Note: the PDK is modified. The flow below ran on ASAP7 with modified .lib files, in which the cells' delays, pin capacitances and power were randomly rescaled. The results are therefore not those of the original ASAP7. The other PDK files (.lef, .gds, wire RC) are unchanged.

**config.mk**
```make
export PLATFORM = asap7
export DESIGN_NAME = sparsity_dvfs_sequencer
export DESIGN_NICKNAME = d
export VERILOG_FILES = /design/src/rtl/sparsity_dvfs_sequencer.sv
export SDC_FILE = /design/constraint.sdc
export NUM_CORES = 1
export LEC_CHECK = 0
export ABC_AREA = 1
export CORE_ASPECT_RATIO = 0.6
export CORE_UTILIZATION = 64
export CORNER = TC
export CTS_CLUSTER_DIAMETER = 10
export DETAILED_ROUTE_END_ITERATION = 8
export DONT_BUFFER_PORTS = 1
export PLACE_DENSITY = 0.82
export REMOVE_ABC_BUFFERS = 1
export SYNTH_ARGS = -nofsm -noshare
export SYNTH_HDL_FRONTEND = slang
export SYNTH_SLANG_ARGS = --single-unit
export TC_NLDM_LIB_FILES = /design/modified/asap7sc7p5t_AO_RVT_TT_nldm_211120.lib /design/modified/asap7sc7p5t_INVBUF_RVT_TT_nldm_220122.lib /design/modified/asap7sc7p5t_OA_RVT_TT_nldm_211120.lib /design/modified/asap7sc7p5t_SIMPLE_RVT_TT_nldm_211120.lib /design/modified/asap7sc7p5t_SEQ_RVT_TT_nldm_220123.lib
```
**constraint.sdc**
```tcl
# times in ps, capacitances in fF
create_clock -name clk -period 240 [get_ports clk]
set_input_delay 36 -clock clk [delete_from_list [all_inputs] [get_ports clk]]
set_output_delay 36 -clock clk [all_outputs]
set_load 5 [all_outputs]
```
**src/rtl/sparsity_dvfs_sequencer.sv**
```systemverilog
// ---------------------------------------------------------------------------
// sparsity_dvfs_sequencer
//
// Purpose:
//   Turns sparsity mode changes into DVFS override codes for the power
//   manager. Each mode is looked up in a small code table and the resulting
//   target is applied one rail at a time, in an order that is safe for the
//   logic:
//     raising  -> voltage first, then frequency
//     lowering -> frequency first, then voltage
//   After each rail step the sequencer waits a programmable settle time.
//
// Optional feature (macro SPARSITY_DVFS_THROTTLE_EN):
//   When defined, a target evaluated while power_mw > power_budget is derated
//   by one code (floored at 0), and throttle_active reports this. When
//   undefined, there is no derate, throttle_active is tied low and the power
//   inputs are ignored.
//
// Ports:
//   clk, reset_n                 clock, asynchronous active-low reset
//   enable                       sequencer enable; low aborts to IDLE
//   mode_valid, mode_in          1-cycle new-mode strobe and the mode
//   mode_code_lut                target code per mode, mode m at [m*CODE_W +: CODE_W]
//   volt/freq_settle_cycles      settle wait after a voltage / frequency step
//   power_mw, power_budget       current power and budget (throttle only)
//   volt_ov_en, freq_ov_en       override enables (registered copy of enable)
//   volt_ov, freq_ov             override codes
//   cur_code                     last fully applied code
//   busy                         high whenever the FSM is not IDLE
//   done_pulse                   1 cycle when a transition completes
//   transition_count             completed transitions, saturating
//   throttle_active              last evaluated target was derated
// ---------------------------------------------------------------------------
module sparsity_dvfs_sequencer #(
    parameter int CODE_W       = 3,
    parameter int MAX_CODE     = 7,
    parameter int DEFAULT_CODE = 3
) (
    input  logic                  clk,
    input  logic                  reset_n,
    input  logic                  enable,
    input  logic                  mode_valid,
    input  logic [1:0]            mode_in,
    input  logic [4*CODE_W-1:0]   mode_code_lut,
    input  logic [7:0]            volt_settle_cycles,
    input  logic [7:0]            freq_settle_cycles,
    input  logic [15:0]           power_mw,
    input  logic [15:0]           power_budget,
    output logic                  volt_ov_en,
    output logic                  freq_ov_en,
    output logic [CODE_W-1:0]     volt_ov,
    output logic [CODE_W-1:0]     freq_ov,
    output logic [CODE_W-1:0]     cur_code,
    output logic                  busy,
    output logic                  done_pulse,
    output logic [15:0]           transition_count,
    output logic                  throttle_active
);

    typedef enum logic [2:0] {
        IDLE    = 3'd0,
        STEP1   = 3'd1,
        SETTLE1 = 3'd2,
        STEP2   = 3'd3,
        SETTLE2 = 3'd4,
        DONE    = 3'd5
    } state_t;

    localparam logic [CODE_W-1:0] MAX_C = CODE_W'(MAX_CODE);
    localparam logic [CODE_W-1:0] DEF_C = CODE_W'(DEFAULT_CODE);

    // -----------------------------------------------------------------------
    // State
    // -----------------------------------------------------------------------
    state_t              state_q, state_d;
    logic [CODE_W-1:0]   tgt_q, tgt_d;         // target of the active sequence
    logic                up_q, up_d;           // 1: raising, voltage rail first
    logic [7:0]          ctr_q, ctr_d;         // settle countdown
    logic [CODE_W-1:0]   volt_q, volt_d;
    logic [CODE_W-1:0]   freq_q, freq_d;
    logic [CODE_W-1:0]   cur_q, cur_d;
    logic                pend_vld_q, pend_vld_d;
    logic [1:0]          pend_mode_q, pend_mode_d;
    logic [15:0]         cnt_q, cnt_d;
    logic                done_q, done_d;
    logic                thr_q, thr_d;
    logic                en_q;

    // -----------------------------------------------------------------------
    // Code table, clamped to the highest legal code
    // -----------------------------------------------------------------------
    logic [3:0][CODE_W-1:0] lut_clamped;

    for (genvar m = 0; m < 4; m++) begin : g_lut
        logic [CODE_W-1:0] raw;
        assign raw            = mode_code_lut[m*CODE_W +: CODE_W];
        assign lut_clamped[m] = (raw > MAX_C) ? MAX_C : raw;
    end

    // -----------------------------------------------------------------------
    // Evaluation target. A live strobe always beats the pending slot; in IDLE
    // the pending slot is never valid, so the same mux serves both states.
    // -----------------------------------------------------------------------
    logic [1:0]        eval_mode;
    logic [CODE_W-1:0] eval_raw;
    logic [CODE_W-1:0] eval_tgt;
    logic              eval_thr;

    assign eval_mode = mode_valid ? mode_in : pend_mode_q;
    assign eval_raw  = lut_clamped[eval_mode];

`ifdef SPARSITY_DVFS_THROTTLE_EN
    logic over_budget;
    assign over_budget = (power_mw > power_budget);
    assign eval_thr    = over_budget;
    assign eval_tgt    = (over_budget && (eval_raw != '0)) ? (eval_raw - CODE_W'(1)) : eval_raw;
    assign throttle_active = thr_q;
`else
    logic unused_throttle;
    assign unused_throttle = ^{power_mw, power_budget, thr_q};
    assign eval_thr        = 1'b0;
    assign eval_tgt        = eval_raw;
    assign throttle_active = 1'b0;
`endif

    // -----------------------------------------------------------------------
    // Next state / datapath
    // -----------------------------------------------------------------------
    logic do_eval;

    always_comb begin
        state_d     = state_q;
        tgt_d       = tgt_q;
        up_d        = up_q;
        ctr_d       = ctr_q;
        volt_d      = volt_q;
        freq_d      = freq_q;
        cur_d       = cur_q;
        pend_vld_d  = pend_vld_q;
        pend_mode_d = pend_mode_q;
        cnt_d       = cnt_q;
        done_d      = 1'b0;
        thr_d       = thr_q;
        do_eval     = 1'b0;

        if (!enable) begin
            // Abort: rails and cur_code keep whatever was last written.
            state_d    = IDLE;
            pend_vld_d = 1'b0;
        end else begin
            case (state_q)
                IDLE: begin
                    if (mode_valid) do_eval = 1'b1;
                end
                STEP1: begin
                    if (up_q) begin
                        volt_d = tgt_q;
                        ctr_d  = volt_settle_cycles;
                    end else begin
                        freq_d = tgt_q;
                        ctr_d  = freq_settle_cycles;
                    end
                    state_d = SETTLE1;
                end
                SETTLE1: begin
                    if (ctr_q == 8'd0) state_d = STEP2;
                    else               ctr_d   = ctr_q - 8'd1;
                end
                STEP2: begin
                    if (up_q) begin
                        freq_d = tgt_q;
                        ctr_d  = freq_settle_cycles;
                    end else begin
                        volt_d = tgt_q;
                        ctr_d  = volt_settle_cycles;
                    end
                    state_d = SETTLE2;
                end
                SETTLE2: begin
                    if (ctr_q == 8'd0) begin
                        // Commit on entry to DONE so DONE compares the next
                        // request against the code just applied.
                        state_d = DONE;
                        done_d  = 1'b1;
                        cur_d   = tgt_q;
                        cnt_d   = (cnt_q == 16'hFFFF) ? cnt_q : cnt_q + 16'd1;
                    end else begin
                        ctr_d = ctr_q - 8'd1;
                    end
                end
                DONE: begin
                    if (mode_valid || pend_vld_q) do_eval = 1'b1;
                    else                          state_d = IDLE;
                    // Whatever was pending is either consumed now or
                    // superseded by the newer live strobe.
                    pend_vld_d = 1'b0;
                end
                default: state_d = IDLE;
            endcase

            // Requests arriving mid-sequence park in the 1-deep slot; the
            // newest one overwrites any older one.
            if (mode_valid && (state_q inside {STEP1, SETTLE1, STEP2, SETTLE2})) begin
                pend_vld_d  = 1'b1;
                pend_mode_d = mode_in;
            end

            if (do_eval) begin
                thr_d = eval_thr;
                tgt_d = eval_tgt;
                if (eval_tgt == cur_q) begin
                    state_d = IDLE;
                end else begin
                    state_d = STEP1;
                    up_d    = (eval_tgt > cur_q);
                end
            end
        end
    end

    // -----------------------------------------------------------------------
    // Registers
    // -----------------------------------------------------------------------
    always_ff @(posedge clk or negedge reset_n) begin
        if (!reset_n) begin
            state_q     <= IDLE;
            tgt_q       <= DEF_C;
            up_q        <= 1'b0;
            ctr_q       <= 8'd0;
            volt_q      <= DEF_C;
            freq_q      <= DEF_C;
            cur_q       <= DEF_C;
            pend_vld_q  <= 1'b0;
            pend_mode_q <= 2'd0;
            cnt_q       <= 16'd0;
            done_q      <= 1'b0;
            thr_q       <= 1'b0;
            en_q        <= 1'b0;
        end else begin
            state_q     <= state_d;
            tgt_q       <= tgt_d;
            up_q        <= up_d;
            ctr_q       <= ctr_d;
            volt_q      <= volt_d;
            freq_q      <= freq_d;
            cur_q       <= cur_d;
            pend_vld_q  <= pend_vld_d;
            pend_mode_q <= pend_mode_d;
            cnt_q       <= cnt_d;
            done_q      <= done_d;
            thr_q       <= thr_d;
            en_q        <= enable;
        end
    end

    assign volt_ov_en       = en_q;
    assign freq_ov_en       = en_q;
    assign volt_ov          = volt_q;
    assign freq_ov          = freq_q;
    assign cur_code         = cur_q;
    assign busy             = (state_q != IDLE);
    assign done_pulse       = done_q;
    assign transition_count = cnt_q;

endmodule

```
**asap7_excerpts/config.mk**
```make
# Some lines of asap7/config.mk
# A value set with ?= is a default, which the design's own settings replace.
export DONT_USE_CELLS          = *x1p*_ASAP7* *xp*_ASAP7*
export DONT_USE_CELLS          += SDF* ICG*
export PLACE_DENSITY ?= 0.60
export MIN_ROUTING_LAYER       ?= M2
export MIN_CLK_ROUTING_LAYER   ?= M4
export MAX_ROUTING_LAYER       ?= M7
```
**asap7_excerpts/tech.lef**
```lef
# Some lines of asap7/lef/asap7_tech_1x_201209.lef
LAYER M1
  TYPE ROUTING ;
  DIRECTION VERTICAL ;
  PITCH 0.036 ;
  WIDTH 0.018 ;
END M1
LAYER M2
  TYPE ROUTING ;
  DIRECTION HORIZONTAL ;
  WIDTH 0.018 ;
  PITCH 0.045 0.036 ;
END M2
LAYER M3
  TYPE ROUTING ;
  DIRECTION VERTICAL ;
  PITCH 0.036 ;
  WIDTH 0.018 ;
END M3
LAYER M4
  TYPE ROUTING ;
  DIRECTION HORIZONTAL ;
  PITCH 0.048 ;
  WIDTH 0.024 ;
END M4
LAYER M5
  TYPE ROUTING ;
  DIRECTION VERTICAL ;
  PITCH 0.048 ;
  WIDTH 0.024 ;
END M5
LAYER M6
  TYPE ROUTING ;
  DIRECTION HORIZONTAL ;
  PITCH 0.064 ;
  WIDTH 0.032 ;
END M6
LAYER M7
  TYPE ROUTING ;
  DIRECTION VERTICAL ;
  PITCH 0.064 ;
  WIDTH 0.032 ;
  TYPE ROUTING ;
  DIRECTION VERTICAL ;
END M7
# Some lines of asap7/lef/asap7sc7p5t_28_R_1x_220121a.lef
SITE asap7sc7p5t
  CLASS CORE ;
  SIZE 0.054 BY 0.270 ;
END asap7sc7p5t
```
**asap7_excerpts/setRC.tcl**
```tcl
# Some lines of asap7/setRC.tcl
# Resistance in kohm and capacitance in fF, per um of wire. Final timing uses extracted values instead.
set_layer_rc -layer M2 -resistance 4.62311E-02 -capacitance 1.84542E-01
set_layer_rc -layer M3 -resistance 3.63251E-02 -capacitance 1.53955E-01
set_layer_rc -layer M4 -resistance 2.03083E-02 -capacitance 1.89434E-01
set_layer_rc -layer M5 -resistance 1.93005E-02 -capacitance 1.71593E-01
set_layer_rc -layer M6 -resistance 1.18619E-02 -capacitance 1.76146E-01
set_layer_rc -layer M7 -resistance 1.25311E-02 -capacitance 1.47030E-01
set_wire_rc -signal -resistance 3.23151E-02 -capacitance 1.73323E-01
set_wire_rc -clock -resistance 5.13971E-02 -capacitance 1.44549E-01
```
**asap7_excerpts/modified/cells.lib**
```liberty
/* modified .lib (not the original values) */
/* Excerpt of the modified library that the flow read. It holds, for a selection of cell families,
   the type with the most total area after synthesis of run 1. Some cells of the worst setup path
   after layout of run 1 are included. Some of that path's arcs have their delay table, with only
   the index points near the path's slews and loads. Where several tables fit an arc's edges, the
   slowest sets its delay; tables that set no delay on this path are left out. The other tables are
   samples, cut to their first index points. All files have the units and conditions of the first.
   Everything else is left out. */
/* /design/modified/asap7sc7p5t_AO_RVT_TT_nldm_211120.lib (modified) */
library (asap7sc7p5t_AO_RVT_TT_nldm_211120) {
  delay_model : table_lookup;
  capacitive_load_unit (1,ff);
  leakage_power_unit : "1pW";
  time_unit : "1ps";
  voltage_unit : "1V";
  nom_voltage : 0.7;
  lu_table_template (delay_template_7x7_x1) {
    variable_1 : input_net_transition;
    variable_2 : total_output_net_capacitance;
  }
  cell (AO21x1_ASAP7_75t_R) {
    area : 0.08748;
    leakage_power () {
      value : 355.506;
    }
    pin (Y) {
      direction : output;
      function : "(A1 * A2) + (B)";
      timing () {
        related_pin : "A1";
        timing_sense : positive_unate;
        timing_type : combinational;
        cell_rise (delay_template_7x7_x1) {
          index_1 ("5, 10");
          index_2 ("0.72, 1.44");
          values ( \
            "18.6796, 22.346", \
            "19.9208, 23.5854" \
          );
        }
      }
    }
    pin (A1) {
      direction : input;
      capacitance : 0.483742;
      rise_capacitance : 0.483742;
      fall_capacitance : 0.476307;
    }
    pin (A2) {
      direction : input;
      capacitance : 0.495917;
      rise_capacitance : 0.495917;
      fall_capacitance : 0.495561;
    }
    pin (B) {
      direction : input;
      capacitance : 0.496541;
      rise_capacitance : 0.491124;
      fall_capacitance : 0.496541;
    }
  }
}
/* /design/modified/asap7sc7p5t_INVBUF_RVT_TT_nldm_220122.lib (modified) */
library (asap7sc7p5t_INVBUF_RVT_TT_nldm_211120) {
  lu_table_template (delay_template_7x7_x1) {
    variable_1 : input_net_transition;
    variable_2 : total_output_net_capacitance;
  }
  cell (BUFx2_ASAP7_75t_R) {
    area : 0.0729;
    leakage_power () {
      value : 373.807;
    }
    pin (Y) {
      direction : output;
      function : "A";
      timing () {
        related_pin : "A";
        timing_sense : positive_unate;
        timing_type : combinational;
        cell_rise (delay_template_7x7_x1) {
          index_1 ("5, 10, 20");
          index_2 ("1.44, 2.88");
          values ( \
            "13.3685, 15.9859", \
            "14.7718, 17.3342", \
            "17.322, 19.9017" \
          );
        }
      }
    }
    pin (A) {
      direction : input;
      capacitance : 0.443452;
      rise_capacitance : 0.443452;
      fall_capacitance : 0.443411;
    }
  }
  cell (INVx1_ASAP7_75t_R) {
    area : 0.04374;
    leakage_power () {
      value : 109.991;
    }
    pin (Y) {
      direction : output;
      function : "!A";
      timing () {
        related_pin : "A";
        timing_sense : negative_unate;
        timing_type : combinational;
        cell_rise (delay_template_7x7_x1) {
          index_1 ("5, 10, 20");
          index_2 ("0.72, 1.44, 2.88");
          values ( \
            "7.80508, 11.1206, 17.6003", \
            "9.83028, 13.126, 19.5636", \
            "13.1003, 17.2535, 23.916" \
          );
        }
      }
    }
    pin (A) {
      direction : input;
      capacitance : 0.582732;
      rise_capacitance : 0.582732;
      fall_capacitance : 0.582468;
    }
  }
}
/* /design/modified/asap7sc7p5t_OA_RVT_TT_nldm_211120.lib (modified) */
library (asap7sc7p5t_OA_RVT_TT_nldm_211120) {
  lu_table_template (delay_template_7x7_x1) {
    variable_1 : input_net_transition;
    variable_2 : total_output_net_capacitance;
  }
  cell (OAI21x1_ASAP7_75t_R) {
    area : 0.11664;
    leakage_power () {
      value : 203.123;
    }
    pin (Y) {
      direction : output;
      function : "(!A1 * !A2) + (!B)";
      timing () {
        related_pin : "A1";
        timing_sense : negative_unate;
        timing_type : combinational;
        cell_rise (delay_template_7x7_x1) {
          index_1 ("5, 10, 20");
          index_2 ("0.72, 1.44");
          values ( \
            "12.3979, 15.8177", \
            "14.2183, 17.6724", \
            "17.9942, 21.6276" \
          );
        }
      }
    }
    pin (A1) {
      direction : input;
      capacitance : 1.10128;
      rise_capacitance : 1.10128;
      fall_capacitance : 1.08608;
    }
    pin (A2) {
      direction : input;
      capacitance : 0.942972;
      rise_capacitance : 0.942972;
      fall_capacitance : 0.942898;
    }
    pin (B) {
      direction : input;
      capacitance : 1.23818;
      rise_capacitance : 1.23606;
      fall_capacitance : 1.23818;
    }
  }
}
/* /design/modified/asap7sc7p5t_SIMPLE_RVT_TT_nldm_211120.lib (modified) */
library (asap7sc7p5t_SIMPLE_RVT_TT_nldm_211120) {
  lu_table_template (delay_template_7x7_x1) {
    variable_1 : input_net_transition;
    variable_2 : total_output_net_capacitance;
  }
  power_lut_template (power_template_7x7_x1) {
    variable_1 : input_transition_time;
    variable_2 : total_output_net_capacitance;
  }
  cell (AND3x1_ASAP7_75t_R) {
    area : 0.08748;
    leakage_power () {
      value : 280.113;
    }
    pin (Y) {
      direction : output;
      function : "(A * B * C)";
      timing () {
        related_pin : "B";
        timing_sense : positive_unate;
        timing_type : combinational;
        cell_rise (delay_template_7x7_x1) {
          index_1 ("20, 40");
          index_2 ("1.44, 2.88");
          values ( \
            "20.1533, 24.4705", \
            "22.8476, 27.2305" \
          );
        }
      }
    }
    pin (A) {
      direction : input;
      capacitance : 0.595653;
      rise_capacitance : 0.594993;
      fall_capacitance : 0.595653;
    }
    pin (B) {
      direction : input;
      capacitance : 0.558545;
      rise_capacitance : 0.558545;
      fall_capacitance : 0.546512;
    }
    pin (C) {
      direction : input;
      capacitance : 0.557813;
      rise_capacitance : 0.557813;
      fall_capacitance : 0.54467;
    }
  }
  cell (NAND2x1_ASAP7_75t_R) {
    area : 0.08748;
    leakage_power () {
      value : 131.379;
    }
    pin (Y) {
      direction : output;
      function : "(!A) + (!B)";
      timing () {
        related_pin : "B";
        timing_sense : negative_unate;
        timing_type : combinational;
        cell_fall (delay_template_7x7_x1) {
          index_1 ("10, 20");
          index_2 ("0.72, 1.44, 2.88, 5.76");
          values ( \
            "5.4563, 6.88392, 9.65772, 15.2086", \
            "6.84459, 8.7829, 11.8896, 17.4104" \
          );
        }
      }
      internal_power () {
        related_pin : "B";
        rise_power (power_template_7x7_x1) {
          index_1 ("5, 10, 20");
          index_2 ("0.72, 1.44, 2.88");
          values ( \
            "0.14736, 0.153222, 0.15797", \
            "0.141563, 0.146156, 0.151468", \
            "0.135828, 0.139322, 0.144616" \
          );
        }
      }
    }
    pin (A) {
      direction : input;
      capacitance : 0.990183;
      rise_capacitance : 0.990183;
      fall_capacitance : 0.953971;
    }
    pin (B) {
      direction : input;
      capacitance : 0.990331;
      rise_capacitance : 0.988843;
      fall_capacitance : 0.990331;
    }
  }
  cell (NOR2x1_ASAP7_75t_R) {
    area : 0.08748;
    leakage_power () {
      value : 143.61;
    }
    pin (Y) {
      direction : output;
      function : "(!A * !B)";
    }
    pin (A) {
      direction : input;
      capacitance : 0.921251;
      rise_capacitance : 0.886644;
      fall_capacitance : 0.921251;
    }
    pin (B) {
      direction : input;
      capacitance : 0.935806;
      rise_capacitance : 0.935806;
      fall_capacitance : 0.933533;
    }
  }
  cell (NOR2x2_ASAP7_75t_R) {
    area : 0.1458;
    pin (Y) {
      direction : output;
      function : "(!A * !B)";
      timing () {
        related_pin : "B";
        timing_sense : negative_unate;
        timing_type : combinational;
        cell_rise (delay_template_7x7_x1) {
          index_1 ("10, 20, 40");
          index_2 ("2.88, 5.76, 11.52");
          values ( \
            "15.8343, 22.939, 36.8149", \
            "19.6923, 26.7989, 40.7836", \
            "25.2097, 34.3773, 48.7541" \
          );
        }
      }
    }
    pin (A) {
      direction : input;
      capacitance : 1.77633;
      rise_capacitance : 1.71363;
      fall_capacitance : 1.77633;
    }
    pin (B) {
      direction : input;
      capacitance : 1.88676;
      rise_capacitance : 1.88676;
      fall_capacitance : 1.88004;
    }
  }
  cell (OR3x1_ASAP7_75t_R) {
    area : 0.08748;
    leakage_power () {
      value : 260.796;
    }
    pin (Y) {
      direction : output;
      function : "(A) + (B) + (C)";
      timing () {
        related_pin : "A";
        timing_sense : positive_unate;
        timing_type : combinational;
        cell_fall (delay_template_7x7_x1) {
          index_1 ("10, 20");
          index_2 ("1.44, 2.88");
          values ( \
            "19.444, 23.2335", \
            "21.2755, 25.0603" \
          );
        }
      }
      internal_power () {
        related_pin : "C";
        rise_power (power_template_7x7_x1) {
          index_1 ("5, 10");
          index_2 ("0.72, 1.44, 2.88");
          values ( \
            "0.060857, 0.0634032, 0.0656", \
            "0.0586132, 0.0611121, 0.0637075" \
          );
        }
      }
    }
    pin (A) {
      direction : input;
      capacitance : 0.419971;
      rise_capacitance : 0.419971;
      fall_capacitance : 0.418483;
    }
    pin (B) {
      direction : input;
      capacitance : 0.392674;
      rise_capacitance : 0.384638;
      fall_capacitance : 0.392674;
    }
    pin (C) {
      direction : input;
      capacitance : 0.392877;
      rise_capacitance : 0.384091;
      fall_capacitance : 0.392877;
    }
  }
  cell (OR3x2_ASAP7_75t_R) {
    area : 0.10206;
    pin (Y) {
      direction : output;
      function : "(A) + (B) + (C)";
      timing () {
        related_pin : "A";
        timing_sense : positive_unate;
        timing_type : combinational;
        cell_fall (delay_template_7x7_x1) {
          index_1 ("10, 20, 40");
          index_2 ("1.44, 2.88, 5.76");
          values ( \
            "21.6084, 24.2626, 28.5009", \
            "23.2696, 25.9211, 30.1621", \
            "27.1849, 29.8244, 34.0573" \
          );
        }
      }
    }
    pin (A) {
      direction : input;
      capacitance : 0.419937;
      rise_capacitance : 0.419937;
      fall_capacitance : 0.419409;
    }
    pin (B) {
      direction : input;
      capacitance : 0.39129;
      rise_capacitance : 0.383216;
      fall_capacitance : 0.39129;
    }
    pin (C) {
      direction : input;
      capacitance : 0.412134;
      rise_capacitance : 0.403915;
      fall_capacitance : 0.412134;
    }
  }
  cell (TIEHIx1_ASAP7_75t_R) {
    area : 0.04374;
    leakage_power () {
      value : 1.49062;
    }
    pin (H) {
      direction : output;
      function : "1";
    }
  }
  cell (XOR2x2_ASAP7_75t_R) {
    area : 0.16038;
    leakage_power () {
      value : 339.799;
    }
    pin (Y) {
      direction : output;
      function : "(A * !B) + (!A * B)";
      timing () {
        related_pin : "A";
        timing_sense : negative_unate;
        timing_type : combinational;
        when : "B";
        cell_rise (delay_template_7x7_x1) {
          index_1 ("20, 40, 80");
          index_2 ("1.44, 2.88, 5.76");
          values ( \
            "30.7549, 33.8793, 39.2828", \
            "35.0555, 38.211, 43.6186", \
            "41.2649, 44.404, 49.8018" \
          );
        }
      }
    }
    pin (A) {
      direction : input;
      capacitance : 0.930045;
      rise_capacitance : 0.847538;
      fall_capacitance : 0.930045;
    }
    pin (B) {
      direction : input;
      capacitance : 0.981751;
      rise_capacitance : 0.981751;
      fall_capacitance : 0.97398;
    }
  }
}
/* /design/modified/asap7sc7p5t_SEQ_RVT_TT_nldm_220123.lib (modified) */
library (asap7sc7p5t_SEQ_RVT_TT_nldm_220123) {
  lu_table_template (delay_template_7x7) {
    variable_1 : input_net_transition;
    variable_2 : total_output_net_capacitance;
  }
  power_lut_template (passive_power_template_7x1) {
    variable_1 : input_transition_time;
  }
  cell (DFFASRHQNx1_ASAP7_75t_R) {
    area : 0.37908;
    leakage_power () {
      value : 473.23;
    }
    pin (QN) {
      direction : output;
      function : "IQN";
      timing () {
        related_pin : "CLK";
        timing_sense : non_unate;
        timing_type : rising_edge;
        cell_rise (delay_template_7x7) {
          index_1 ("10, 20, 40");
          index_2 ("0.72, 1.44, 2.88");
          values ( \
            "37.1075, 40.7369, 46.7113", \
            "39.4563, 43.0978, 49.0657", \
            "43.3616, 46.992, 52.9676" \
          );
        }
      }
    }
    pin (CLK) {
      direction : input;
      capacitance : 0.435125;
      rise_capacitance : 0.435125;
      fall_capacitance : 0.43343;
      internal_power () {
        when : "(!D * !RESETN * !SETN * !QN)";
        rise_power (passive_power_template_7x1) {
          index_1 ("5, 10, 20");
          values ( \
            "0.216281, 0.213927, 0.209975" \
          );
        }
      }
    }
    pin (D) {
      direction : input;
      capacitance : 0.527978;
      rise_capacitance : 0.527978;
      fall_capacitance : 0.52523;
    }
    pin (RESETN) {
      direction : input;
      capacitance : 0.695403;
      rise_capacitance : 0.695403;
      fall_capacitance : 0.693085;
    }
    pin (SETN) {
      direction : input;
      capacitance : 1.01468;
      rise_capacitance : 1.01261;
      fall_capacitance : 1.01468;
    }
    ff (IQN,IQNN) {
      clear : "!SETN";
      clocked_on : "CLK";
      next_state : "!D";
      preset : "!RESETN";
    }
  }
}
```
(results with the modified .lib)
### The excerpt's cells in the synthesized netlist of run 1

Cells by type:

| cell | count | total area (µm²) |
|---|---|---|
| DFFASRHQNx1 | 45 | 17.059 |
| NAND2x1 | 114 | 9.973 |
| OR3x1 | 30 | 2.624 |
| INVx1 | 58 | 2.537 |
| XOR2x2 | 12 | 1.925 |
| AND3x1 | 19 | 1.662 |
| OAI21x1 | 10 | 1.166 |
| AO21x1 | 12 | 1.050 |
| BUFx2 | 8 | 0.583 |
| NOR2x1 | 3 | 0.262 |
| NOR2x2 | 1 | 0.146 |
| OR3x2 | 1 | 0.102 |
| TIEHIx1 | 1 | 0.044 |
| types not in the excerpt (15) | 84 | 11.139 |
| total | 398 | 50.272 |

### Slew, load and delay along the final worst setup path of run 1

With extracted wires. A load is pins plus wire; the timer also models wire resistance, so a delay can differ from the table's value at that load.

| start of the path | value |
|---|---|
| path kind | register to register |
| clock arrival at the launching flip-flop | 44.0 ps |

Arc by arc:

| cell | arc | transitions | wire delay to the input (ps) | input slew (ps) | load capacitance (fF) | arc delay (ps) | arrival at the output (ps) |
|---|---|---|---|---|---|---|---|
| DFFASRHQNx1 | CLK to QN | rise to rise | 0.0 | 20.3 | 2.38 | 47.0 | 91.0 |
| AND3x1 | B to Y | rise to rise | 0.1 | 24.7 | 1.87 | 22.0 | 113.1 |
| NAND2x1 | B to Y | rise to fall | 0.2 | 15.4 | 2.64 | 10.3 | 123.6 |
| OR3x2 | A to Y | fall to fall | 0.2 | 14.1 | 3.57 | 25.9 | 149.6 |
| OR3x1 | A to Y | fall to fall | 0.3 | 14.5 | 2.76 | 23.6 | 173.5 |
| NOR2x2 | B to Y | fall to rise | 0.3 | 16.9 | 4.37 | 21.9 | 195.7 |
| NAND2x2 | A to Y | rise to fall | 0.7 | 31.2 | 17.64 | 24.1 | 220.5 |
| XOR2x2 | A to Y | fall to rise | 2.1 | 42.8 | 0.83 | 34.1 | 256.7 |

| at the end point | value |
|---|---|
| data arrival time | 256.8 ps |
| data required time | 273.7 ps |
| path slack | 16.8 ps |

(results with the modified .lib)
==> results of run 1 <==
-- critical path: cells and delay by family, from the launching register on --
kind / cells / cell delay, ps
AND/OR/NAND/NOR: 6 / 128
flip-flops: 1 / 47
XOR/XNOR: 1 / 34
-- Yosys cell counts --
cell,count,area share
OR4x1,4,0.0081
AND3x1,19,0.033
OR2x2,1,0.0017
AO21x1,12,0.021
AOI22x1,2,0.0058
NAND2x1,114,0.20
TIELOx1,1,0.00087
BUFx12f,2,0.010
XOR2x2,12,0.038
DFFASRHQNx1,45,0.34
INVx2,4,0.0046
BUFx6f,1,0.0029
NAND3x1,29,0.093
OR3x2,1,0.0020
AND2x4,1,0.0029
AND2x2,7,0.012
TIEHIx1,1,0.00087
BUFx2,8,0.012
NOR2x1,3,0.0052
AOI21x1,7,0.016
BUFx4f,1,0.0023
INVx1,58,0.050
NOR2x2,1,0.0029
BUFx3,3,0.0052
OA21x2,6,0.012
NAND2x2,15,0.044
OR3x1,30,0.052
OAI21x1,10,0.023
-- state kept, by name, indices dropped and copies added (netlist names) --
name and flops:
state_q 3, up_q 1, volt_ov 3, freq_ov 3, tgt_q 3, pend_vld_q 1
pend_mode_q 2, transition_count 16, done_pulse 1, cur_code 3, freq_ov_en 1, ctr_q 8
-- logic make-up after synthesis --
logic type	Yosys count	share of synthesized area
flops	45	0.3393
buf+inv	77	0.08759
compound gates	37	0.07831
simple gates	225	0.4548
xor+xnor	12	0.03828
other cells	2	0.001740
-- per-stage QoR --
step	worst slack, ps	cells
after floorplan	-13.00	427
after global placement	11.34	493
after detailed placement	7.212	493
after CTS	3.526	505
after global routing	7.232	505
final	16.80	505
-- power by group through the flow --
stage	sequential (uW)	combinational, uW	clock, uW
2_1_floorplan	250	425	0
3_3_place_gp	256	473	0
3_5_place_dp	256	481	0
4_1_cts	253	488	98.9
5_1_grt	257	515	106
6_report	253	487	97.4
-- final cells by class --
cell class	instances	area share
multi-input cells	274	0.5266
flip-flops and latches	45	0.3128
inverters	62	0.05106
tie cells	46	0.03689
repair buffers	20	0.03208
well taps	50	0.02673
clock buffers	6	0.01069
clock inverters	2	0.003208
-- what timing repair did --
action	in CTS	in global routing
hold buffers	4	0
resized for setup	0	1
endpoints found under the hold margin	48	0
setup endpoints to repair	0	6
-- layout by cell type (no fill, tap or decap), drive strengths merged --
master,count
OR3,31
OAI21,10
OA21,6
NAND3,29
NOR2,4
NAND2,129
DFFASRHQN,45
XOR2,12
TIEHI,45
AOI22,2
AO21,12
AOI21,7
AND3,19
INV,64
BUF,26
OR4,4
TIELO,1
OR2,1
AND2,8
-- per-layer routing --
metal | track usage | part of all wire
M5 | 0.03236 | 0.053
M7 | 0 | 0
M2 | 0.2262 | 0.37
M4 | 0.03623 | 0.14
M3 | 0.1647 | 0.44
M6 | 0 | 0
-- final timing paths --
path	end	slack, ps	cells past startpoint
worst min register to register	pend_mode_q[1]$_DFFE_PN0P_	43	1
worst max-delay path	transition_count[0]$_DFFE_PN0P_	17	7
worst min-delay path	ctr_q[5]$_DFFE_PN0P_	5	4
max in group asynchronous	cur_code[1]$_DFFE_PN1P_	156	1
min in group asynchronous	transition_count[12]$_DFFE_PN0P_	23	1
worst max register to register	transition_count[0]$_DFFE_PN0P_	17	7
==> impl_metrics.env, run 1 <==
export IMPL_outcome="complete, no violations"
export IMPL_worst_pin_slew_ps=159.0
export IMPL_power_leakage_uw=0.07336
export IMPL_post_dp_cell_area_um2=53.48
export IMPL_max_freq_mhz=4480
export IMPL_wl_per_cell_um=1.729
export IMPL_fin_crit_sh=0.9300
export IMPL_rsz0062_at_grt="false"
export IMPL_fin_area_um2=54.54
export IMPL_numCtsBuffers=5
export IMPL_crit_required_ps=274
export IMPL_die_h_um=8.865
export IMPL_crit_fanout=15
export IMPL_min_from="volt_settle_cycles[5]"
export IMPL_final_min_clock_period_ps=223.2
export IMPL_route_detailed_drc=0
export IMPL_regArea_um2=17.06
export IMPL_hpwl_um=697.9
export IMPL_fin_setup_tns_ps=0
export IMPL_ios=96
export IMPL_avgSynthCellArea_um2=0.1263
export IMPL_io_buffers=0
export IMPL_cpPeakStageDelay_ps=47
export IMPL_grt_pass1_vias=3084
export IMPL_num_rows=25
export IMPL_ys_ff_latch=45
export IMPL_slew_headroom=0.5031
export IMPL_clock_sinks=45
export IMPL_vias=3344
export IMPL_drt_first_pass_iters=4
export IMPL_clk_pin_slew_ps=20
export IMPL_cp_end_kind="flop"
export IMPL_final_antenna_net_count=0
export IMPL_layout_drive_gt1_share=0.1692
export IMPL_final_setup_viol_count=0
export IMPL_crit_type="flop to flop"
export IMPL_finClkSkew_ps=2.594
export IMPL_core_um2=76.91
export IMPL_cts_buffer_depth=2
export IMPL_viasPerCell=6.622
export IMPL_peakVddDrop_mv=4.596
export IMPL_worstSkewPairLatency_ps=44
export IMPL_yosysUniqueCellTypes=28
export IMPL_crit_path_start="ctr_q[1]$_DFFE_PN0P_"
export IMPL_p_sw_frac=0.5305
export IMPL_wl_m2_um=326
export IMPL_maxSlewViolCount=0
export IMPL_grt_pass1_wl_um=1403
export IMPL_start_util=0.6537
export IMPL_start_kind="flop"
export IMPL_syn2layout_area_growth_pct=8.497
export IMPL_gp_congestion=0.5334
export IMPL_fillCellCount=418
export IMPL_cts_root_buffer="BUFx4"
export IMPL_p_int_uw=392.9
export IMPL_drv_cap=0
export IMPL_power_total_uw=837.0
export IMPL_slowest_stage="DFFASRHQNx1"
export IMPL_grt_overflow=0
export IMPL_p_per_area_nw_per_um2=15350
export IMPL_grt_max_degree=46
export IMPL_route_m3_wl_um=382
export IMPL_cts_tree="done"
export IMPL_synth_area_um2=50.27
export IMPL_r2r_start="ctr_q[1]$_DFFE_PN0P_"
export IMPL_wl_m4_um=118
export IMPL_crit_chain="AND3x1, NAND2x1, OR3x2, OR3x1, NOR2x2, NAND2x2, XOR2x2"
export IMPL_hold_path_class="input pin to flop"
export IMPL_multi_input_area_um2=28.72
export IMPL_switching_power_uw=444.1
export IMPL_yosysWarnings=1
export IMPL_num_antenna_cells=0
export IMPL_wirelength_um=873
export IMPL_grt_usage=0.09327
export IMPL_yosysSeqAreaShare=0.3393
export IMPL_nets=520
export IMPL_arrival_ps=257
export IMPL_hold_violations=0
export IMPL_holdWs_ps=4.627
export IMPL_power_frac_clock=0.116
export IMPL_htree_num_levels=2
export IMPL_post_cts_setup_buffers=0
export IMPL_final_util=0.7092
export IMPL_dieArea_um2=119.2
export IMPL_sequentialPowerShare=0.302
export IMPL_pwr_share_comb=0.582
export IMPL_chipWidth_um=13.44
export IMPL_syn_inst=398
export IMPL_drtIter0Drc=70
Power figures use the tool's default switching activity.
==> inputs of run 2 (changes only) <==
- PLACE_DENSITY: 0.82 -> 0.94
- SETUP_SLACK_MARGIN: unset -> 20.0
(results with the modified .lib)
==> run 2 against run 1 <==
Critical path depth unchanged. First-iteration DRC count is 4.3% lower. Maximum frequency is 3.0% higher. Clock skew rose by 0.93 ps. Utilization grew 1.5 points. Clock power is 2% lower. Worst setup slack better by 6.6 ps. Global-route usage rose by 0.27 points. Non-clock buffer count increased by 10. Die area stayed put. Register-to-register slack improved by 7 ps. Total power grew 2.7%. Critical endpoint is now volt_ov[1]$_DFFE_PN1P_. Largest cell class unchanged. Largest power group unchanged.
==> impl_metrics.env, run 2 (same netlist as run 1, synthesis figures left out) <==
export IMPL_num_antenna_cells=0
export IMPL_fin_setup_tns_ps=0
export IMPL_grt_pass1_wl_um=1460
export IMPL_die_h_um=8.865
export IMPL_cts_tree="done"
export IMPL_p_per_area_nw_per_um2=15440
export IMPL_worstSkewPairLatency_ps=44
export IMPL_wirelength_um=964
export IMPL_r2r_start="state_q[0]$_DFFE_PN0P_"
export IMPL_power_leakage_uw=0.08014
export IMPL_drv_cap=0
export IMPL_hpwl_um=736.1
export IMPL_grt_pass1_vias=3215
export IMPL_grt_overflow=0
export IMPL_cp_num_buf_inv=1
export IMPL_fin_area_um2=55.67
export IMPL_route_m3_wl_um=490
export IMPL_wl_m4_um=119
export IMPL_io_buffers=0
export IMPL_viasPerCell=6.885
export IMPL_peakVddDrop_mv=4.721
export IMPL_highest_layer="M5"
export IMPL_hold_violations=0
export IMPL_htree_num_levels=2
export IMPL_cpPeakStageDelay_ps=46
export IMPL_crit_chain="INVx2, AND2x2, AO21x1, AND2x2, OR3x2, NAND2x1, OA21x2"
export IMPL_ios=96
export IMPL_core_um2=76.91
export IMPL_post_dp_cell_area_um2=53.30
export IMPL_cts_root_buffer="BUFx4"
export IMPL_drt_first_pass_iters=4
export IMPL_slew_headroom=0.4664
export IMPL_crit_required_ps=270
export IMPL_maxSlewViolCount=0
export IMPL_critical_path_top_delay_family="simple AND/OR/NAND/NOR gates"
export IMPL_outcome="complete, no violations"
export IMPL_clk_pin_slew_ps=21
export IMPL_slowest_stage="DFFASRHQNx1"
export IMPL_nets=530
export IMPL_final_common_cell="NAND2x1"
export IMPL_mostFrequentLayoutCells="114 x NAND2x1, 56 x INVx1, 45 x DFFASRHQNx1, 45 x TIEHIx1, 29 x NAND3x1"
export IMPL_wl_per_cell_um=1.872
export IMPL_dieArea_um2=119.2
export IMPL_final_setup_viol_count=0
export IMPL_hold_path_class="input pin to flop"
export IMPL_clock_sinks=45
export IMPL_grt_max_degree=46
export IMPL_grt_usage=0.09595
export IMPL_layout_drive_gt1_share=0.1935
export IMPL_fin_crit_sh=0.9027
export IMPL_max_freq_mhz=4616
export IMPL_finClkSkew_ps=3.524
export IMPL_min_from="volt_settle_cycles[6]"
export IMPL_crit_type="flop to flop"
export IMPL_wl_m2_um=308
export IMPL_largest_register_ffs=16
export IMPL_cp_end_kind="flop"
export IMPL_start_util=0.6537
export IMPL_rsz0062_at_grt="false"
export IMPL_arrival_ps=247
export IMPL_reg2reg_to="volt_ov[1]$_DFFE_PN1P_"
export IMPL_crit_fanout=11
export IMPL_cts_buffer_depth=2
export IMPL_vias=3546
export IMPL_route_detailed_drc=0
export IMPL_worst_pin_slew_ps=170.8
export IMPL_path_depth=7
export IMPL_chipWidth_um=13.44
export IMPL_worstHoldPathCells=4
export IMPL_syn2layout_area_growth_pct=10.73
export IMPL_gp_congestion=0.5349
export IMPL_final_antenna_net_count=0
export IMPL_drtIter0Drc=67
export IMPL_num_rows=25
export IMPL_start_kind="flop"
export IMPL_numCtsBuffers=5
export IMPL_holdPathEnd="ctr_q[6]$_DFFE_PN0P_"
export IMPL_reg2reg_slack_ps=23
export IMPL_crit_top_cell="AND2x2"
export IMPL_r2r_cells=7
export IMPL_final_min_clock_period_ps=216.6
[run 2: cell types whose count changed in the layout (fill, tap and decap cells not counted), moves of 2 or more]
cell	before	now
BUFx3	15	22
BUFx6f	1	4
INVx3	0	2
INVx4	2	0
OR3x1	30	28
OR3x2	1	3
[run 2: what timing repair did]
action / 4_1_cts / 5_1_grt
resized for setup: 1 / 4
setup buffers: 4 / 8
cloned: 0 / 0
setup endpoints to repair: 7 / 26
hold buffers: 4 / 0
hold endpoints to repair: 48 / 0
pin swaps: 1 / 1
[run 2: routing by layer]
layer	global-route usage	vias up
M1	-	1326
M5	0.02836	0
M3	0.1942	282
M4	0.03187	50
M6	0	0
M2	0.2128	1888
M7	0	-
[run 2: power by group]
group	switching, uW	internal, uW	leakage (uW)	total, uW
logic	342	167	0.0657	509
clock network	68.4	27.3	0.00236	95.7
registers	44.4	210	0.0120	255
[run 2: worst max path at each step]
stage / slack [ps] / start / endpoint
after global routing: 19 / state_q[2]$_DFFE_PN0P_ / ctr_q[2]$_DFFE_PN0P_
after floorplan: -13 / state_q[1]$_DFFE_PN0P_ / ctr_q[5]$_DFFE_PN0P_
after global placement: 12 / state_q[1]$_DFFE_PN0P_ / ctr_q[0]$_DFFE_PN0P_
after CTS: 21 / state_q[1]$_DFFE_PN0P_ / ctr_q[7]$_DFFE_PN0P_
after detailed placement: 5 / state_q[1]$_DFFE_PN0P_ / ctr_q[0]$_DFFE_PN0P_
final: 23 / state_q[0]$_DFFE_PN0P_ / volt_ov[1]$_DFFE_PN1P_
[run 2: worst reg2reg max path, stage by stage (launching register included)]
cell         delay (ps)
DFFASRHQNx1          46
INVx2                14
AND2x2               24
AO21x1               32
AND2x2               21
OR3x2                30
NAND2x1              10
OA21x2               25
[run 2: area by class of cell]
cell class | instances | area [um^2]
Tie cell | 46 | 2.012
Clock inverter | 1 | 0.07290
Tap cell | 50 | 1.458
Clock buffer | 7 | 0.6998
Inverter | 62 | 2.814
Sequential cell | 45 | 17.06
Fill cell | 372 | 21.24
Timing Repair Buffer | 30 | 2.799
Multi-Input combinational cell | 274 | 28.75
[run 2: metrics by stage]
| step | hold WS [ps] | util | total power (uW) | instances | setup WS [ps] |
|---|---|---|---|---|---|
| global route | 4.782 | 0.7238 | 891.7 | 515 | 19.47 |
| CTS | 3.734 | 0.7132 | 842.4 | 507 | 20.96 |
| global placement | 22.06 | 0.6931 | 727.2 | 491 | 12.34 |
| floorplan | 17.33 | - | 675.3 | 427 | -13.00 |
| finish | 5.187 | 0.7238 | 859.5 | 515 | 23.36 |
| detailed placement | 22.03 | 0.6931 | 742.5 | 491 | 4.614 |
==> inputs of run 3 (changes only) <==
- CORE_UTILIZATION: 64 -> 35
- PLACE_DENSITY: 0.94 -> 0.63
(results with the modified .lib)
==> run 3 against run 2 <==
Clock skew hardly changed. First-iteration DRC count is 15% lower. Global-route usage is 3.5 points lower. Wire length is 0.52% lower. Critical path type unchanged. Non-clock buffer count is 2 lower. Final area is 0.29% higher. Total power is 0.74% lower. Worst setup slack better by 0.28 ps. Highest routed layer unchanged. Sequential power is 2% lower. Sequential cell count stayed put.
==> impl_metrics.env, run 3 (same netlist as run 1, synthesis figures left out) <==
export IMPL_wl_per_cell_um=1.806
export IMPL_final_setup_viol_count=0
export IMPL_hold_path_class="input pin to flop"
export IMPL_slowest_stage="DFFASRHQNx1"
export IMPL_grt_overflow=0
export IMPL_mostFrequentLayoutCells="114 x NAND2x1, 56 x INVx1, 45 x DFFASRHQNx1, 45 x TIEHIx1, 29 x NAND3x1"
export IMPL_fin_area_um2=55.83
export IMPL_nets=528
export IMPL_clock_sinks=45
export IMPL_worstSkewPairLatency_ps=45
export IMPL_worstHoldPathCells=2
export IMPL_drtIter0Drc=57
export IMPL_grt_max_degree=46
export IMPL_drv_cap=0
export IMPL_numCtsBuffers=5
export IMPL_holdWs_ps=3.749
export IMPL_io_buffers=0
export IMPL_p_per_area_nw_per_um2=15280
export IMPL_crit_fanout=11
export IMPL_clk_pin_slew_ps=22
export IMPL_fin_cells=531
export IMPL_route_m3_wl_um=419
export IMPL_min_from="mode_valid"
export IMPL_crit_chain="INVx2, AND2x2, AO21x1, AND2x2, OR3x2, NAND2x1, OA21x2"
export IMPL_max_freq_mhz=4622
export IMPL_grt_usage=0.06086
export IMPL_htree_num_levels=2
export IMPL_cts_root_buffer="BUFx4"
export IMPL_viasPerCell=6.469
export IMPL_highest_layer="M5"
export IMPL_cpPeakStageDelay_ps=48
export IMPL_rsz0062_at_grt="false"
export IMPL_crit_top_cell="AND2x2"
export IMPL_gp_congestion=0.5548
export IMPL_largest_register_ffs=16
export IMPL_num_rows=34
export IMPL_peakVddDrop_mv=2.983
export IMPL_wirelength_um=959
export IMPL_hold_violations=0
export IMPL_core_um2=141.8
export IMPL_crit_type="flop to flop"
export IMPL_wl_m2_um=411
export IMPL_grt_pass1_wl_um=1533
export IMPL_wl_m4_um=100
export IMPL_syn2layout_area_growth_pct=11.05
export IMPL_arrival_ps=247
export IMPL_drt_first_pass_iters=6
export IMPL_r2r_start="state_q[0]$_DFFE_PN0P_"
export IMPL_layout_drive_gt1_share=0.1901
export IMPL_worst_pin_slew_ps=174.2
export IMPL_power_leakage_uw=0.07731
export IMPL_dieArea_um2=197.1
export IMPL_num_antenna_cells=0
export IMPL_slew_headroom=0.4556
export IMPL_reg2reg_slack_ps=24
export IMPL_finClkSkew_ps=3.539
export IMPL_post_dp_cell_area_um2=54.00
export IMPL_maxSlewViolCount=0
export IMPL_cp_end_kind="flop"
export IMPL_cts_buffer_depth=2
export IMPL_final_min_clock_period_ps=216.4
export IMPL_cts_tree="done"
export IMPL_grt_pass1_vias=3188
export IMPL_route_detailed_drc=0
export IMPL_chipWidth_um=17.47
export IMPL_die_h_um=11.28
export IMPL_holdPathEnd="pend_mode_q[1]$_DFFE_PN0P_"
export IMPL_final_antenna_net_count=0
export IMPL_final_common_cell="NAND2x1"
export IMPL_fin_crit_sh=0.9015
export IMPL_start_util=0.3546
export IMPL_reg2reg_to="volt_ov[1]$_DFFE_PN1P_"
export IMPL_start_kind="flop"
export IMPL_hpwl_um=749.5
export IMPL_r2r_cells=7
export IMPL_placed_cells=511
export IMPL_fillCellCount=716
export IMPL_vias=3435
export IMPL_outcome="complete, no violations"
export IMPL_ios=96
export IMPL_crit_required_ps=271
## run 3: changes by cell type in the layout (fill, tap and decap cells not counted), sizes merged
| cell | change |
|---|---|
| BUF | -2 |
## run 3: worst max-delay path: cells and delay by family, from the launching register on
family,cells,cell delay [ps]
compound gates,2,55
buf+inv,1,15
flops,1,48
simple gates,4,81
## run 3: through the flow
step	setup WS (ps)	utilization	setup TNS [ps]	power [uW]
finish	23.64	0.3938	0	853.1
global route	18.95	0.3938	0	898.1
CTS	21.18	0.3888	0	849.4
detailed placement	19.65	0.3809	0	743.2
global placement	23.14	0.3809	0	735.5
floorplan	-13.00	-	-67.56	675.3
## run 3: final cells by class
type                            instances  area [um^2]  area share
Timing Repair Buffer                   28        2.449     0.04388
Clock inverter                          1      0.07290    0.001306
Tie cell                               46        2.012     0.03604
Multi-Input combinational cell        274        28.75      0.5150
Inverter                               62        2.799     0.05014
Tap cell                               68        1.983     0.03552
Clock buffer                            7       0.6998     0.01254
Sequential cell                        45        17.06      0.3056
## run 3: how the worst max path moves through the flow
stage,startpoint,cells after the start,slack [ps],end
global placement,state_q[1]$_DFFE_PN0P_,9,23,ctr_q[0]$_DFFE_PN0P_
finish,state_q[0]$_DFFE_PN0P_,7,24,volt_ov[1]$_DFFE_PN1P_
detailed placement,state_q[1]$_DFFE_PN0P_,9,20,ctr_q[0]$_DFFE_PN0P_
global route,state_q[0]$_DFFE_PN0P_,7,19,volt_ov[1]$_DFFE_PN1P_
CTS,transition_count[2]$_DFFE_PN0P_,8,21,transition_count[14]$_DFFE_PN0P_
floorplan,state_q[1]$_DFFE_PN0P_,9,-13,ctr_q[5]$_DFFE_PN0P_
## run 3: what timing repair did
action / CTS / global route
pin swaps: 0 / 4
setup endpoints to repair: 12 / 16
hold buffers: 4 / 0
gates resized for setup: 4 / 0
setup buffers: 0 / 8
hold endpoints to repair: 48 / 0
## run 3: routing by layer
metal | vias up | GRT usage
M2 | 1904 | 0.1504
M7 | - | 0
M3 | 171 | 0.1079
M5 | 0 | 0.01029
M6 | 0 | 0
M1 | 1322 | -
M4 | 38 | 0.02979
## run 3: report_power, final
part           switching (uW)  total [uW]  internal [uW]
combinational             338         504            166
sequential               40.2         250            210
clock                    71.4        98.7           27.3
